$ cat config.mk
export PLATFORM = asap7
export DESIGN_NAME = exe_mem_stage
export DESIGN_NICKNAME = d
export VERILOG_FILES = /design/src/rtl/exe_mem_stage.sv
export SDC_FILE = /design/constraint.sdc
export NUM_CORES = 1
export LEC_CHECK = 0
export BUFFER_PORTS_ARGS = -buffer_cell BUFx2_ASAP7_75t_R
export CELL_PAD_IN_SITES_DETAIL_PLACEMENT = 1
export CELL_PAD_IN_SITES_GLOBAL_PLACEMENT = 1
export CORE_MARGIN = 2.5
export CORE_UTILIZATION = 46
export CORNER = BC
export DETAILED_ROUTE_END_ITERATION = 12
export PLACE_DENSITY_LB_ADDON = 0.1
export SETUP_SLACK_MARGIN = 50.0
export SLEW_MARGIN = 25
export SYNTH_ARGS = -nofsm -noshare
export SYNTH_HDL_FRONTEND = slang
export SYNTH_SLANG_ARGS = --single-unit
$ cat constraint.sdc
# times in ps, capacitances in fF
create_clock -name CLK -period 430 [get_ports CLK]
set_input_delay 21.5 -clock CLK [delete_from_list [all_inputs] [get_ports CLK]]
set_output_delay 21.5 -clock CLK [all_outputs]
set_load 0.5 [all_outputs]
$ cat src/rtl/exe_mem_stage.sv
// Execute-to-memory pipeline stage: takes the ALU result bus, performs the data-memory
// access for loads/stores and presents one aligned commit packet to write-back.
//
// state | meaning
// IDLE  | no instruction held
// REQ   | memory request pending on the bus
// RSP   | waiting for the memory response
// WB    | commit packet presented to write-back
module exe_mem_stage #(
   parameter int XLEN              = 32,
   parameter int LOAD_FAULT_CAUSE  = 5,
   parameter int STORE_FAULT_CAUSE = 7
) (
   input  logic            CLK,
   input  logic            RST,
   input  logic            in_valid,
   output logic            in_ready,
   input  logic [73:0]     in_alu,
   input  logic [4:0]      in_rd,
   input  logic [2:0]      in_funct3,
   input  logic [1:0]      in_memaccess,
   input  logic [XLEN-1:0] in_storedata,
   input  logic [XLEN-1:0] in_pc,
   output logic            mem_req_valid,
   input  logic            mem_req_ready,
   output logic [XLEN-1:0] mem_req_addr,
   output logic [XLEN-1:0] mem_req_wdata,
   output logic [3:0]      mem_req_wstrb,
   output logic            mem_req_we,
   input  logic            mem_rsp_valid,
   input  logic [XLEN-1:0] mem_rsp_data,
   input  logic            mem_rsp_err,
   output logic            wb_valid,
   input  logic            wb_ready,
   output logic [4:0]      wb_rd,
   output logic [XLEN-1:0] wb_data,
   output logic            wb_trap,
   output logic [5:0]      wb_cause,
   output logic            wb_redirect,
   output logic [XLEN-1:0] wb_target,
   output logic [XLEN-1:0] wb_pc
);

   typedef enum logic [1:0] {S_IDLE, S_REQ, S_RSP, S_WB} state_t;

   state_t          state_q, state_d;
   logic [4:0]      rd_q, rd_d;
   logic [2:0]      funct3_q, funct3_d;
   logic            store_q, store_d;
   logic [XLEN-1:0] addr_q, addr_d;
   logic [XLEN-1:0] pc_q, pc_d;
   logic            req_valid_q, req_valid_d;
   logic [XLEN-1:0] req_addr_q, req_addr_d;
   logic [XLEN-1:0] req_wdata_q, req_wdata_d;
   logic [3:0]      req_wstrb_q, req_wstrb_d;
   logic            req_we_q, req_we_d;
   logic            wb_valid_q, wb_valid_d;
   logic [4:0]      wb_rd_q, wb_rd_d;
   logic [XLEN-1:0] wb_data_q, wb_data_d;
   logic            wb_trap_q, wb_trap_d;
   logic [5:0]      wb_cause_q, wb_cause_d;
   logic            wb_redirect_q, wb_redirect_d;
   logic [XLEN-1:0] wb_target_q, wb_target_d;
   logic [XLEN-1:0] wb_pc_q, wb_pc_d;

   logic            accept;
   logic [1:0]      in_type;
   logic [XLEN-1:0] in_addr;
   logic [3:0]      st_wstrb;
   logic [XLEN-1:0] st_wdata;
   logic [XLEN-1:0] load_shifted;
   logic [XLEN-1:0] load_data;

   assign in_type  = in_alu[72:71];
   assign in_addr  = in_alu[38:7];
   assign in_ready = !RST && ((state_q == S_IDLE) || (state_q == S_WB && wb_ready));
   assign accept   = in_valid && in_ready;

   assign mem_req_valid = req_valid_q;
   assign mem_req_addr  = req_addr_q;
   assign mem_req_wdata = req_wdata_q;
   assign mem_req_wstrb = req_wstrb_q;
   assign mem_req_we    = req_we_q;
   assign wb_valid      = wb_valid_q;
   assign wb_rd         = wb_rd_q;
   assign wb_data       = wb_data_q;
   assign wb_trap       = wb_trap_q;
   assign wb_cause      = wb_cause_q;
   assign wb_redirect   = wb_redirect_q;
   assign wb_target     = wb_target_q;
   assign wb_pc         = wb_pc_q;

   // Store lane placement: narrow data is replicated so any byte lane selected by wstrb is valid.
   always_comb begin
      case (in_funct3[1:0])
         2'd0: begin
            st_wstrb = 4'b0001 << in_addr[1:0];
            st_wdata = {4{in_storedata[7:0]}};
         end
         2'd1: begin
            st_wstrb = 4'b0011 << in_addr[1:0];
            st_wdata = {2{in_storedata[15:0]}};
         end
         default: begin
            st_wstrb = 4'b1111;
            st_wdata = in_storedata;
         end
      endcase
   end

   always_comb begin
      load_shifted = mem_rsp_data >> {addr_q[1:0], 3'b000};
      case (funct3_q)
         3'd0:    load_data = {{(XLEN-8){load_shifted[7]}}, load_shifted[7:0]};
         3'd1:    load_data = {{(XLEN-16){load_shifted[15]}}, load_shifted[15:0]};
         3'd4:    load_data = {{(XLEN-8){1'b0}}, load_shifted[7:0]};
         3'd5:    load_data = {{(XLEN-16){1'b0}}, load_shifted[15:0]};
         default: load_data = load_shifted;
      endcase
   end

   always_comb begin
      state_d       = state_q;
      rd_d          = rd_q;
      funct3_d      = funct3_q;
      store_d       = store_q;
      addr_d        = addr_q;
      pc_d          = pc_q;
      req_valid_d   = req_valid_q;
      req_addr_d    = req_addr_q;
      req_wdata_d   = req_wdata_q;
      req_wstrb_d   = req_wstrb_q;
      req_we_d      = req_we_q;
      wb_valid_d    = wb_valid_q;
      wb_rd_d       = wb_rd_q;
      wb_data_d     = wb_data_q;
      wb_trap_d     = wb_trap_q;
      wb_cause_d    = wb_cause_q;
      wb_redirect_d = wb_redirect_q;
      wb_target_d   = wb_target_q;
      wb_pc_d       = wb_pc_q;

      case (state_q)
         S_REQ: begin
            if (mem_req_ready) begin
               state_d     = S_RSP;
               req_valid_d = 1'b0;
               req_addr_d  = '0;
               req_wdata_d = '0;
               req_wstrb_d = '0;
               req_we_d    = 1'b0;
            end
         end
         S_RSP: begin
            if (mem_rsp_valid) begin
               state_d       = S_WB;
               wb_valid_d    = 1'b1;
               wb_pc_d       = pc_q;
               wb_redirect_d = 1'b0;
               if (mem_rsp_err) begin
                  wb_trap_d   = 1'b1;
                  wb_cause_d  = store_q ? 6'(STORE_FAULT_CAUSE) : 6'(LOAD_FAULT_CAUSE);
                  wb_target_d = addr_q;
                  wb_rd_d     = '0;
                  wb_data_d   = '0;
               end else begin
                  wb_trap_d   = 1'b0;
                  wb_cause_d  = '0;
                  wb_target_d = '0;
                  wb_rd_d     = store_q ? 5'd0 : rd_q;
                  wb_data_d   = store_q ? '0 : load_data;
               end
            end
         end
         S_WB: begin
            if (wb_ready) begin
               state_d       = S_IDLE;
               wb_valid_d    = 1'b0;
               wb_rd_d       = '0;
               wb_data_d     = '0;
               wb_trap_d     = 1'b0;
               wb_cause_d    = '0;
               wb_redirect_d = 1'b0;
               wb_target_d   = '0;
               wb_pc_d       = '0;
            end
         end
         default: ;
      endcase

      // A new packet overrides the WB drain above; invalid ALU packets are swallowed here.
      if (accept) begin
         rd_d     = in_rd;
         funct3_d = in_funct3;
         store_d  = (in_memaccess == 2'd1);
         addr_d   = in_addr;
         pc_d     = in_pc;
         if (in_alu[73]) begin
            if (in_type == 2'd3) begin
               state_d       = S_WB;
               wb_valid_d    = 1'b1;
               wb_trap_d     = 1'b1;
               wb_cause_d    = in_alu[6:1];
               wb_target_d   = in_addr;
               wb_redirect_d = 1'b0;
               wb_rd_d       = '0;
               wb_data_d     = '0;
               wb_pc_d       = in_pc;
            end else if (in_type == 2'd0 && !in_memaccess[1]) begin
               state_d     = S_REQ;
               req_valid_d = 1'b1;
               req_addr_d  = {in_addr[XLEN-1:2], 2'b00};
               req_we_d    = in_memaccess[0];
               req_wstrb_d = in_memaccess[0] ? st_wstrb : 4'b0000;
               req_wdata_d = in_memaccess[0] ? st_wdata : '0;
            end else begin
               state_d       = S_WB;
               wb_valid_d    = 1'b1;
               wb_trap_d     = 1'b0;
               wb_cause_d    = '0;
               wb_data_d     = in_alu[70:39];
               wb_rd_d       = in_rd;
               wb_redirect_d = in_alu[0];
               wb_target_d   = in_addr;
               wb_pc_d       = in_pc;
            end
         end
      end
   end

   always_ff @(posedge CLK) begin
      if (RST) begin
         state_q       <= S_IDLE;
         rd_q          <= '0;
         funct3_q      <= '0;
         store_q       <= 1'b0;
         addr_q        <= '0;
         pc_q          <= '0;
         req_valid_q   <= 1'b0;
         req_addr_q    <= '0;
         req_wdata_q   <= '0;
         req_wstrb_q   <= '0;
         req_we_q      <= 1'b0;
         wb_valid_q    <= 1'b0;
         wb_rd_q       <= '0;
         wb_data_q     <= '0;
         wb_trap_q     <= 1'b0;
         wb_cause_q    <= '0;
         wb_redirect_q <= 1'b0;
         wb_target_q   <= '0;
         wb_pc_q       <= '0;
      end else begin
         state_q       <= state_d;
         rd_q          <= rd_d;
         funct3_q      <= funct3_d;
         store_q       <= store_d;
         addr_q        <= addr_d;
         pc_q          <= pc_d;
         req_valid_q   <= req_valid_d;
         req_addr_q    <= req_addr_d;
         req_wdata_q   <= req_wdata_d;
         req_wstrb_q   <= req_wstrb_d;
         req_we_q      <= req_we_d;
         wb_valid_q    <= wb_valid_d;
         wb_rd_q       <= wb_rd_d;
         wb_data_q     <= wb_data_d;
         wb_trap_q     <= wb_trap_d;
         wb_cause_q    <= wb_cause_d;
         wb_redirect_q <= wb_redirect_d;
         wb_target_q   <= wb_target_d;
         wb_pc_q       <= wb_pc_d;
      end
   end

endmodule

== After elaboration in Yosys (flattened, before gate mapping) ==
Cells that the tools add are included.
Storage, ports and cells
  bits in registers: 255
  input bits: 187
  logic and storage cells: 149
Operators by class
  eq/ne operators: 9
  shift-type cells: 3
  multiplexer cells: 107
  reduce and logical (&&, ||, !) cells: 11
Operators by type and width (number)
  two-way mux 32 bit: 34
  case mux 32 bit (2 select lines): 4
  case mux 32 bit (4 select lines): 1
  two-way mux 5 bit: 8
  two-way mux 6 bit: 6
  right shift 32 x 5 -> 32 bit: 1
  two-way mux 1 bit: 31
  two-way mux 4 bit: 7
  two-way mux 2 bit: 8
  case mux 6 bit (2 select lines): 1
  case mux 5 bit (2 select lines): 1
  case mux 4 bit (2 select lines): 1
  == test 2 x 1 -> 1 bit, second input constant: 3
  == test 2 bit, second input constant: 3
  == test 3 bit, second input constant: 2
  logical NOT 2 bit: 3
  case mux 1 bit (2 select lines): 3
  case mux 2 bit (3 select lines): 1
  logical AND 1 bit: 4
  << shifter 1 x 2 -> 4 bit, first input constant: 1
  << shifter 2 x 2 -> 4 bit, first input constant: 1
  == test 3 x 1 -> 1 bit, second input constant: 1
  logical NOT 3 bit: 1
  two-way mux 3 bit: 1
  2 further kinds: 3

== Longest topological paths before layout ==
Gate-level depths: netlist (run 1).
  depth in word-level cells: 10
  gate-level depth with buffers: 9

== Least setup slack after synthesis (run 1) ==
No wires, ideal clock.
  kind: reg2reg
  start point: register state_q[0]
  end point: register wb_target_q[10], in the netlist wb_target[10]
  library setup time: 15.1 ps
  arrival: 207.6 ps
  data required time: 414.9 ps
  setup slack: 207.3 ps
  cell stages (with the launch flop): 9
  clock period less this slack: 222.7 ps
  cells stage by stage: DFFHQNx1 INVx1 AO32x1 BUFx6f AND2x2 BUFx2 BUFx2 AND3x1 OA31x2
Between the ends
  cells in the longest elaborated chain, start to end: 6
  elaborated cells between the ends (all ways): 12
  those cells by class: 2 x eq/ne; 5 x mux; 5 x reduce/logical
RTL lines
  from (decl): RTL line 46  | state_t state_q, state_d;
  from (signal assigned): RTL line 253  | state_q <= state_d;
  == test 2 bit, on equally long branches: RTL line 76, 143
  case mux 32 bit (2 select lines) / logical AND 1 bit (equally long branches): RTL line 143, 76
  two-way mux 32 bit / logical OR 1 bit (equally long branches): RTL line 209, 76
  two-way mux 32 bit / logical AND 1 bit (equally long branches): RTL line 199, 76
  two-way mux 32 bit / logical AND 1 bit (equally long branches): RTL line 198, 77
  two-way mux 32 bit (*): RTL line 192  | if (accept) begin
  to (signal assigned): RTL line 270  | wb_target_q <= wb_target_d;
  to (decl): RTL line 63  | logic [XLEN-1:0] wb_target_q, wb_target_d;
Every way passes the cells marked *; elsewhere a longest branch is shown, timed or not.
A chain may end at the register's enable or synchronous reset.

== Final worst setup path (run 1) ==
  start point: register state_q[1]
  end point: register req_addr_q[30], in the netlist mem_req_addr[30]
Between the ends
  cells in the longest elaborated chain, start to end: 6
  elaborated cells between the ends (all ways): 12
  those cells by class: 2 x eq/ne; 5 x mux; 5 x reduce/logical
RTL lines
  == test 2 x 1 -> 1 bit / == test 2 bit (equally long branches): RTL line 143, 76
  two-way mux 32 bit / logical AND 1 bit (equally long branches): RTL line 143, 76
  two-way mux 32 bit / logical OR 1 bit (equally long branches): RTL line 209, 76
  two-way mux 32 bit / logical AND 1 bit (equally long branches): RTL line 199, 76
  two-way mux 32 bit / logical AND 1 bit (equally long branches): RTL line 198, 77
  two-way mux 32 bit (*): RTL line 192
  to (signal assigned): RTL line 260  | req_addr_q <= req_addr_d;
  to (decl): RTL line 53  | logic [XLEN-1:0] req_addr_q, req_addr_d;
Marked as above.

==> results of run 1 <==
[routing by layer]
layer,up-vias,GRT usage (%),part of all wire [%]
M1,6792,-,-
M2,10200,24.0,33
M3,1435,23.3,49
M4,275,6.14,12
M5,2,4.43,5.5
M6,0,0,0
M7,-,0,0
[stage by stage]
step	setup WS [ps]	cell area, µm²	hold slack (ps)
finish	39.2	265	4.40
global route	35.3	265	1.17
CTS	61.9	248	-33.8
detailed placement	71.4	212	38.9
global placement	77.8	212	38.8
floorplan	207	189	25.1
[final cells by class]
cell class | instances | area, µm²
Sequential cell | 255 | 74.4
Multi-Input combinational cell | 805 | 93.8
Fill cell | 3267 | 139
Clock buffer | 54 | 8.27
Inverter | 240 | 10.6
Timing Repair Buffer | 997 | 73.5
Tap cell | 148 | 4.32
[layout by cell type (no fill, tap or decap), types with 2 or more instances in the layout]
cell type	netlist	layout
AND2x2	59	59
AND3x1	77	77
AND4x1	2	2
AO211x2	13	13
AO21x1	99	99
AO221x1	11	11
AO22x1	54	54
AO22x2	10	10
AO32x1	26	26
AOI211x1	7	7
AOI21x1	14	14
BUFx12	0	4
BUFx2	114	988
BUFx3	15	10
BUFx4	0	3
BUFx4f	0	11
BUFx6f	4	6
BUFx8	0	27
DFFHQNx1	255	255
INVx1	237	237
INVx2	2	2
NAND2x1	59	58
NOR2x1	37	37
NOR3x2	1	2
OA211x2	156	156
OA21x2	47	47
OA31x2	68	68
OA33x2	2	2
OAI21x1	5	5
OAI22x1	15	15
OR2x2	5	5
OR3x1	31	30
[sequential cells by signal (all words and copies together), names as in the netlist, 6 cells and up]
register and count:
wb_pc 32, mem_req_wdata 32, wb_data 32, mem_req_addr 32
addr_q 32, pc_q 32, wb_target 32, wb_cause 6
[kinds of logic after synthesis]
kind of cell | synth area share (%)
buf+inv | 11.0
simple gates | 13.1
flops | 39.4
compound gates | 36.5
[how the worst max path moves through the flow]
stage | startpoint | to | slack [ps] | cells past startpoint
2_1_floorplan | state_q[0]$_SDFF_PP0_ | wb_target[10]$_SDFF_PP0_ | 207 | 8
3_3_place_gp | state_q[1]$_SDFF_PP0_ | mem_req_wstrb[3]$_SDFF_PP0_ | 78 | 5
3_5_place_dp | state_q[1]$_SDFF_PP0_ | mem_req_wstrb[3]$_SDFF_PP0_ | 71 | 5
4_1_cts | state_q[1]$_SDFF_PP0_ | mem_req_wstrb[1]$_SDFF_PP0_ | 62 | 6
5_1_grt | state_q[1]$_SDFF_PP0_ | mem_req_addr[30]$_SDFF_PP0_ | 35 | 6
6_report | state_q[1]$_SDFF_PP0_ | mem_req_addr[30]$_SDFF_PP0_ | 39 | 6
[worst max-delay path: stages, from the launching register on]
cell,delay [ps]
DFFHQNx1,74
AND2x2,22
AO32x1,38
AND4x2,67
NOR3x2,84
AO32x1,51
BUFx2,15
[where the power goes]
group / switching, mW / internal, mW
clock: 0.348 / 0.479
combinational: 0.276 / 0.299
sequential: 0.0314 / 0.971
total: 0.655 / 1.75
[repair_timing]
item | CTS | global route
gates resized for setup | 0 | 0
endpoints found under the setup margin | 0 | 29
hold buffers | 381 | 232
hold endpoints to repair | 252 | 138
==> results by group, run 1 <==
Critical path
  • Crit end category: flip-flop
  • Critical path startpoint category: flip-flop
  • Data required time of the worst path: 501 ps
  • RR Startpoint: state_q[1]$_SDFF_PP0_
  • CP Data Arrival Time: 461 ps
  • R2r endpoint: mem_req_addr[30]$_SDFF_PP0_
  • Crit Path Class: flip-flop to flip-flop
  • R2r setup slk: 39 ps
  • R2R cell count: 6
  • Crit Path Max Fanout: 69

Floorplan
  • Die Y: 25.3 µm
  • DIE AREA: 638 µm²
  • Die width: 25.3 µm
  • Row cnt: 74
  • Top-Level Pins: 368
  • Core area: 404 µm²
  • Initial core utilization: 46.8%

Finish
  • Final Util: 65.6%
  • # nets final: 2516
  • Layout Cells excl Fill: 2499
  • P&R area growth vs syn: 40.3%
  • Ratio of cells with drive above 1 in the final layout: 60.5%
  • N_diodes: 0

Logic synthesis
  • Fraction of registers with async set/reset: 0%
  • Share of the synthesized area in the top cell type: 39.4%
  • Syn Area/Cell: 0.132 µm²
  • Cells after synthesis: 1433
  • Synthesized cell area: 189 µm²
  • Register bit count reported by yosys: 255
  • Syn. warnings: 1
  • Cell taking the most area after synthesis: DFFHQNx1
  • Synth top area cells: DFFHQNx1 (39%), OA211x2 (9.6%), OA31x2 (7.9%)
  • Count leader, synth: DFFHQNx1
  • Syn nets: 1620
  • Yosys cell types: 36
  • Register area share after synthesis: 39.4%
  • Commonest cells post-synth: DFFHQNx1 (255), INVx1 (237), OA211x2 (156)
  • Top FF cell, synth: DFFHQNx1

Clock network
  • H-tree depth: 1
  • CTS Buf Count: 30
  • Clock slew at reported path FFs: 13 ps
  • Worst skew pair latency: 79 ps
  • CTS sink count: 255
  • CTS root buf: BUFx4
  • Post-CTS setup buffer count: 0
  • TritonCTS clock tree: done
  • Clk buf depth: 3

Hold path
  • Hold Crit Class: input port to flip-flop
  • Hold_sp: wb_ready
  • Hold endpoint: wb_valid$_SDFF_PP0_
  • Hold depth: 5

Run
  • Max Cap Viol: 0

Detailed routing
  • Drt total wl: 7.63 mm
  • M2 wire length: 2.53 mm
  • Number of DRC markers in iteration 0: 361
  • Routed length on M3: 3.76 mm
  • Via/cell ratio: 7.49
  • Drt wl/cell: 3.05 µm
  • Via count: 18.7k
  • Routed Antenna Nets: 0
  • Remaining DRCs: 0
  • Pre-antenna DRT Iters: 4
  • M4 wire len: 916 µm

GRT
  • Largest net degree at the start of global routing: 160
  • First-pass GRT wire length: 9.66 mm
  • Vias in the first global route: 16.2k
  • Grt ovf: 0
  • GRT Total Usage: 11.8%

STA
  • Setup TNS: 0 ps
  • Final setup skew: 6.59 ps
  • Final period utilization: 90.9%
  • Rel. slew slack: 37.7%
  • RSZ-0062 raised after global routing: yes
  • Setup-failing EPs final: 0
  • Max Fclk: 2560 MHz
  • Tmin final: 391 ps
  • Worst-margin pin slew: 199 ps
  • Slew Viols, Final: 0
  • Final Hold Fails: 0

Status
  • Status: finished, final reports clean

Power
  • Leakage: 167 nW
  • Worst IR drop on VDD: 3280 µV
  • Tot Pwr: 2.40 mW
  • Pwr Density: 9080 nW/µm²

Place
  • PortBufs: 367
  • HPWL Detailed: 4.16 mm
  • Routability congestion estimate: 0.540
  • Placed cell count: 1831
Power figures use the tool's default switching activity.
==> run 2, diff against run 1 <==
- REMOVE_ABC_BUFFERS: unset -> 1
==> run 2 against run 1 <==
  * First-iteration DRC count rose by 17%
  * Flip-flop and latch count did not move
  * Clock power fell by 4.1%
  * Setup slack improved by 10 ps
  * Die area did not move
  * Cell area fell by 0.31%
  * Sequential power barely moved
  * Clock skew fell by 0.43 ps
  * Non-clock buffer count fell by 8
  * Wire length fell by 2.5%
  * Largest power group unchanged
==> results by group, run 2 (same netlist as run 1, synthesis figures left out) <==
STA
  • Setup-failing EPs final: 0 (unchanged)
  • Rel. slew slack: 34.2% (was 37.7%)
  • Final setup skew: 6.16 ps (was 6.59 ps)
  • Tmin final: 381 ps (was 391 ps)
  • Max Fclk: 2630 MHz (was 2560 MHz)
  • Slew Viols, Final: 0 (unchanged)
  • Final period utilization: 88.5% (was 90.9%)
  • Final Hold Fails: 0 (unchanged)
  • Worst-margin pin slew: 210 ps (was 199 ps)
  • RSZ-0062 raised after global routing: yes (unchanged)

Clock network
  • CTS root buf: BUFx4 (unchanged)
  • CTS Buf Count: 31 (was 30)
  • TritonCTS clock tree: done (unchanged)
  • Worst skew pair latency: 79 ps (about the same)
  • Post-CTS setup buffer count: 0 (unchanged)
  • Post-CTS sizing: 0 (unchanged)
  • H-tree depth: 1 (unchanged)
  • CTS sink count: 255 (unchanged)
  • Clock slew at reported path FFs: 13 ps (about the same)
  • Clk buf depth: 3 (unchanged)

Critical path
  • Crit end category: flip-flop (unchanged)
  • R2r endpoint: mem_req_wdata[7]$_SDFF_PP0_ (was mem_req_addr[30]$_SDFF_PP0_)
  • Critical path's top delay family: simple AND/OR/NAND/NOR gates (unchanged)
  • CP Data Arrival Time: 455 ps (was 461 ps)
  • CP max stage cell: NOR3x1 (was NOR3x2)
  • CP Buf/Inv Count: 1 (unchanged)
  • Crit Path Class: flip-flop to flip-flop (unchanged)
  • Critical path startpoint category: flip-flop (unchanged)
  • Worst path max stage delay: 101 ps (was 84 ps)
  • Critical Path Stages: 6 (unchanged)
  • Crit Path Max Fanout: 34 (was 69)
  • Worst Setup EP: mem_req_wdata[7]$_SDFF_PP0_ (was mem_req_addr[30]$_SDFF_PP0_)
  • R2R cell count: 6 (unchanged)
  • Worst setup path startpoint: state_q[1]$_SDFF_PP0_ (unchanged)
  • Worst path cell trace: AND2x2 -> AO32x1 -> AND4x2 -> NOR3x1 -> AO22x1 -> BUFx2 (was AND2x2 -> AO32x1 -> AND4x2 -> NOR3x2 -> AO32x1 -> BUFx2)
  • Data required time of the worst path: 504 ps (was 501 ps)
  • RR Startpoint: state_q[1]$_SDFF_PP0_ (unchanged)
  • R2r setup slk: 49 ps (was 39 ps)

Detailed routing
  • Via count: 18.6k (was 18.7k)
  • Drt wl/cell: 2.99 µm (was 3.05 µm)
  • Pre-antenna DRT Iters: 4 (unchanged)
  • Drt total wl: 7.44 mm (was 7.63 mm)
  • Remaining DRCs: 0 (unchanged)
  • Number of DRC markers in iteration 0: 422 (was 361)
  • Via/cell ratio: 7.45 (was 7.49)
  • Routed Antenna Nets: 0 (unchanged)

Finish
  • P&R area growth vs syn: 39.9% (was 40.3%)
  • Ratio of cells with drive above 1 in the final layout: 60.3% (was 60.5%)
  • Leading cell types in the layout, fill and taps excluded: BUFx2 (985), DFFHQNx1 (255), INVx1 (237) (was BUFx2 (988), DFFHQNx1 (255), INVx1 (237))
  • Most common cell after layout, fill and taps aside: BUFx2 (unchanged)
  • Area of the multi-input gates: 94.0 µm² (was 93.8 µm²)
  • Fill count: 3286 (was 3267)
  • Design area: 264 µm² (was 265 µm²)
  • FF/Latch Area: 74.4 µm² (unchanged)
  • Layout Cells excl Fill: 2493 (was 2499)
  • N_diodes: 0 (unchanged)
  • # nets final: 2510 (was 2516)

Hold path
  • Hold Crit Class: input port to flip-flop (unchanged)

Floorplan
  • Top-Level Pins: 368 (unchanged)
  • DIE AREA: 638 µm² (unchanged)
  • Row cnt: 74 (unchanged)
  • Core area: 404 µm² (unchanged)
  • Die width: 25.3 µm (unchanged)
  • Initial core utilization: 46.8% (unchanged)
  • Die Y: 25.3 µm (unchanged)

Place
  • Routability congestion estimate: 0.551 (was 0.540)
  • HPWL Detailed: 4.09 mm (was 4.16 mm)
  • DP Area: 212 µm² (unchanged)
  • PortBufs: 367 (unchanged)
  • Placed cell count: 1829 (was 1831)

Run
  • Max Cap Viol: 0 (unchanged)

GRT
  • Grt ovf: 0 (unchanged)
  • Largest net degree at the start of global routing: 104 (was 160)
  • Vias in the first global route: 16.3k (was 16.2k)
  • First-pass GRT wire length: 9.61 mm (was 9.66 mm)
  • GRT Total Usage: 11.8% (about the same)

Power
  • Tot Pwr: 2.37 mW (was 2.40 mW)
  • Leakage: 166 nW (was 167 nW)
  • Pwr Density: 8980 nW/µm² (was 9080 nW/µm²)
  • Worst IR drop on VDD: 3100 µV (was 3280 µV)

Status
  • Status: finished, final reports clean (unchanged)
## run 2: area by class of cell
cell class / instances / share of cell area (%)
clock inverter: 1 / 0.0276
timing repair buffer: 989 / 27.6
multi-input combinational: 806 / 35.6
clock buffer: 54 / 2.99
tap: 148 / 1.63
inverter: 240 / 4.00
sequential: 255 / 28.2
## run 2: timing repair
action	in CTS	in global routing
hold buffers	381	227
hold endpoints to repair	252	141
setup endpoints to repair	0	35
## run 2: per-layer routing
metal	vias up	wire [µm]	track usage, %
M2	10100	2420	22.9
M5	4	376	3.56
M6	0	0	0
M3	1370	3690	24.6
M4	271	962	6.28
M7	-	0	0
M1	6782	-	-
## run 2: worst min-delay path by stage
stage	from	endpoint	slack, ps	cells after the start
2_1_floorplan	RST	wb_cause[3]$_SDFF_PP0_	16	1
3_3_place_gp	in_rd[4]	rd_q[4]$_SDFFE_PP0P_	39	2
3_5_place_dp	in_rd[4]	rd_q[4]$_SDFFE_PP0P_	39	2
4_1_cts	in_alu[70]	wb_data[31]$_SDFF_PP0_	-35	3
5_1_grt	in_alu[37]	addr_q[30]$_SDFFE_PP0P_	0.07	5
6_report	in_alu[10]	addr_q[3]$_SDFFE_PP0P_	4	5
## run 2: power by group
group	internal (mW)	total (mW)	switching, mW
sequential	0.971	1.00	0.0332
clock	0.450	0.793	0.343
combinational	0.300	0.573	0.273
## run 2: tightest hold or removal path: stages
cell	delay, ps
BUFx2	11
BUFx2	13
BUFx2	12
BUFx2	14
OA211x2	22
## run 2: metrics by stage
step / utilization, % / TNS (ps) / setup slack (ps) / hold slack, ps
2_1_floorplan: - / -40845 / -272 / 16.2
3_3_place_gp: 52.4 / 0 / 73.0 / 38.9
3_5_place_dp: 52.4 / 0 / 69.0 / 38.7
4_1_cts: 61.3 / 0 / 63.1 / -35.1
5_1_grt: 65.4 / 0 / 39.6 / 0.0732
6_report: 65.4 / 0 / 49.3 / 4.35
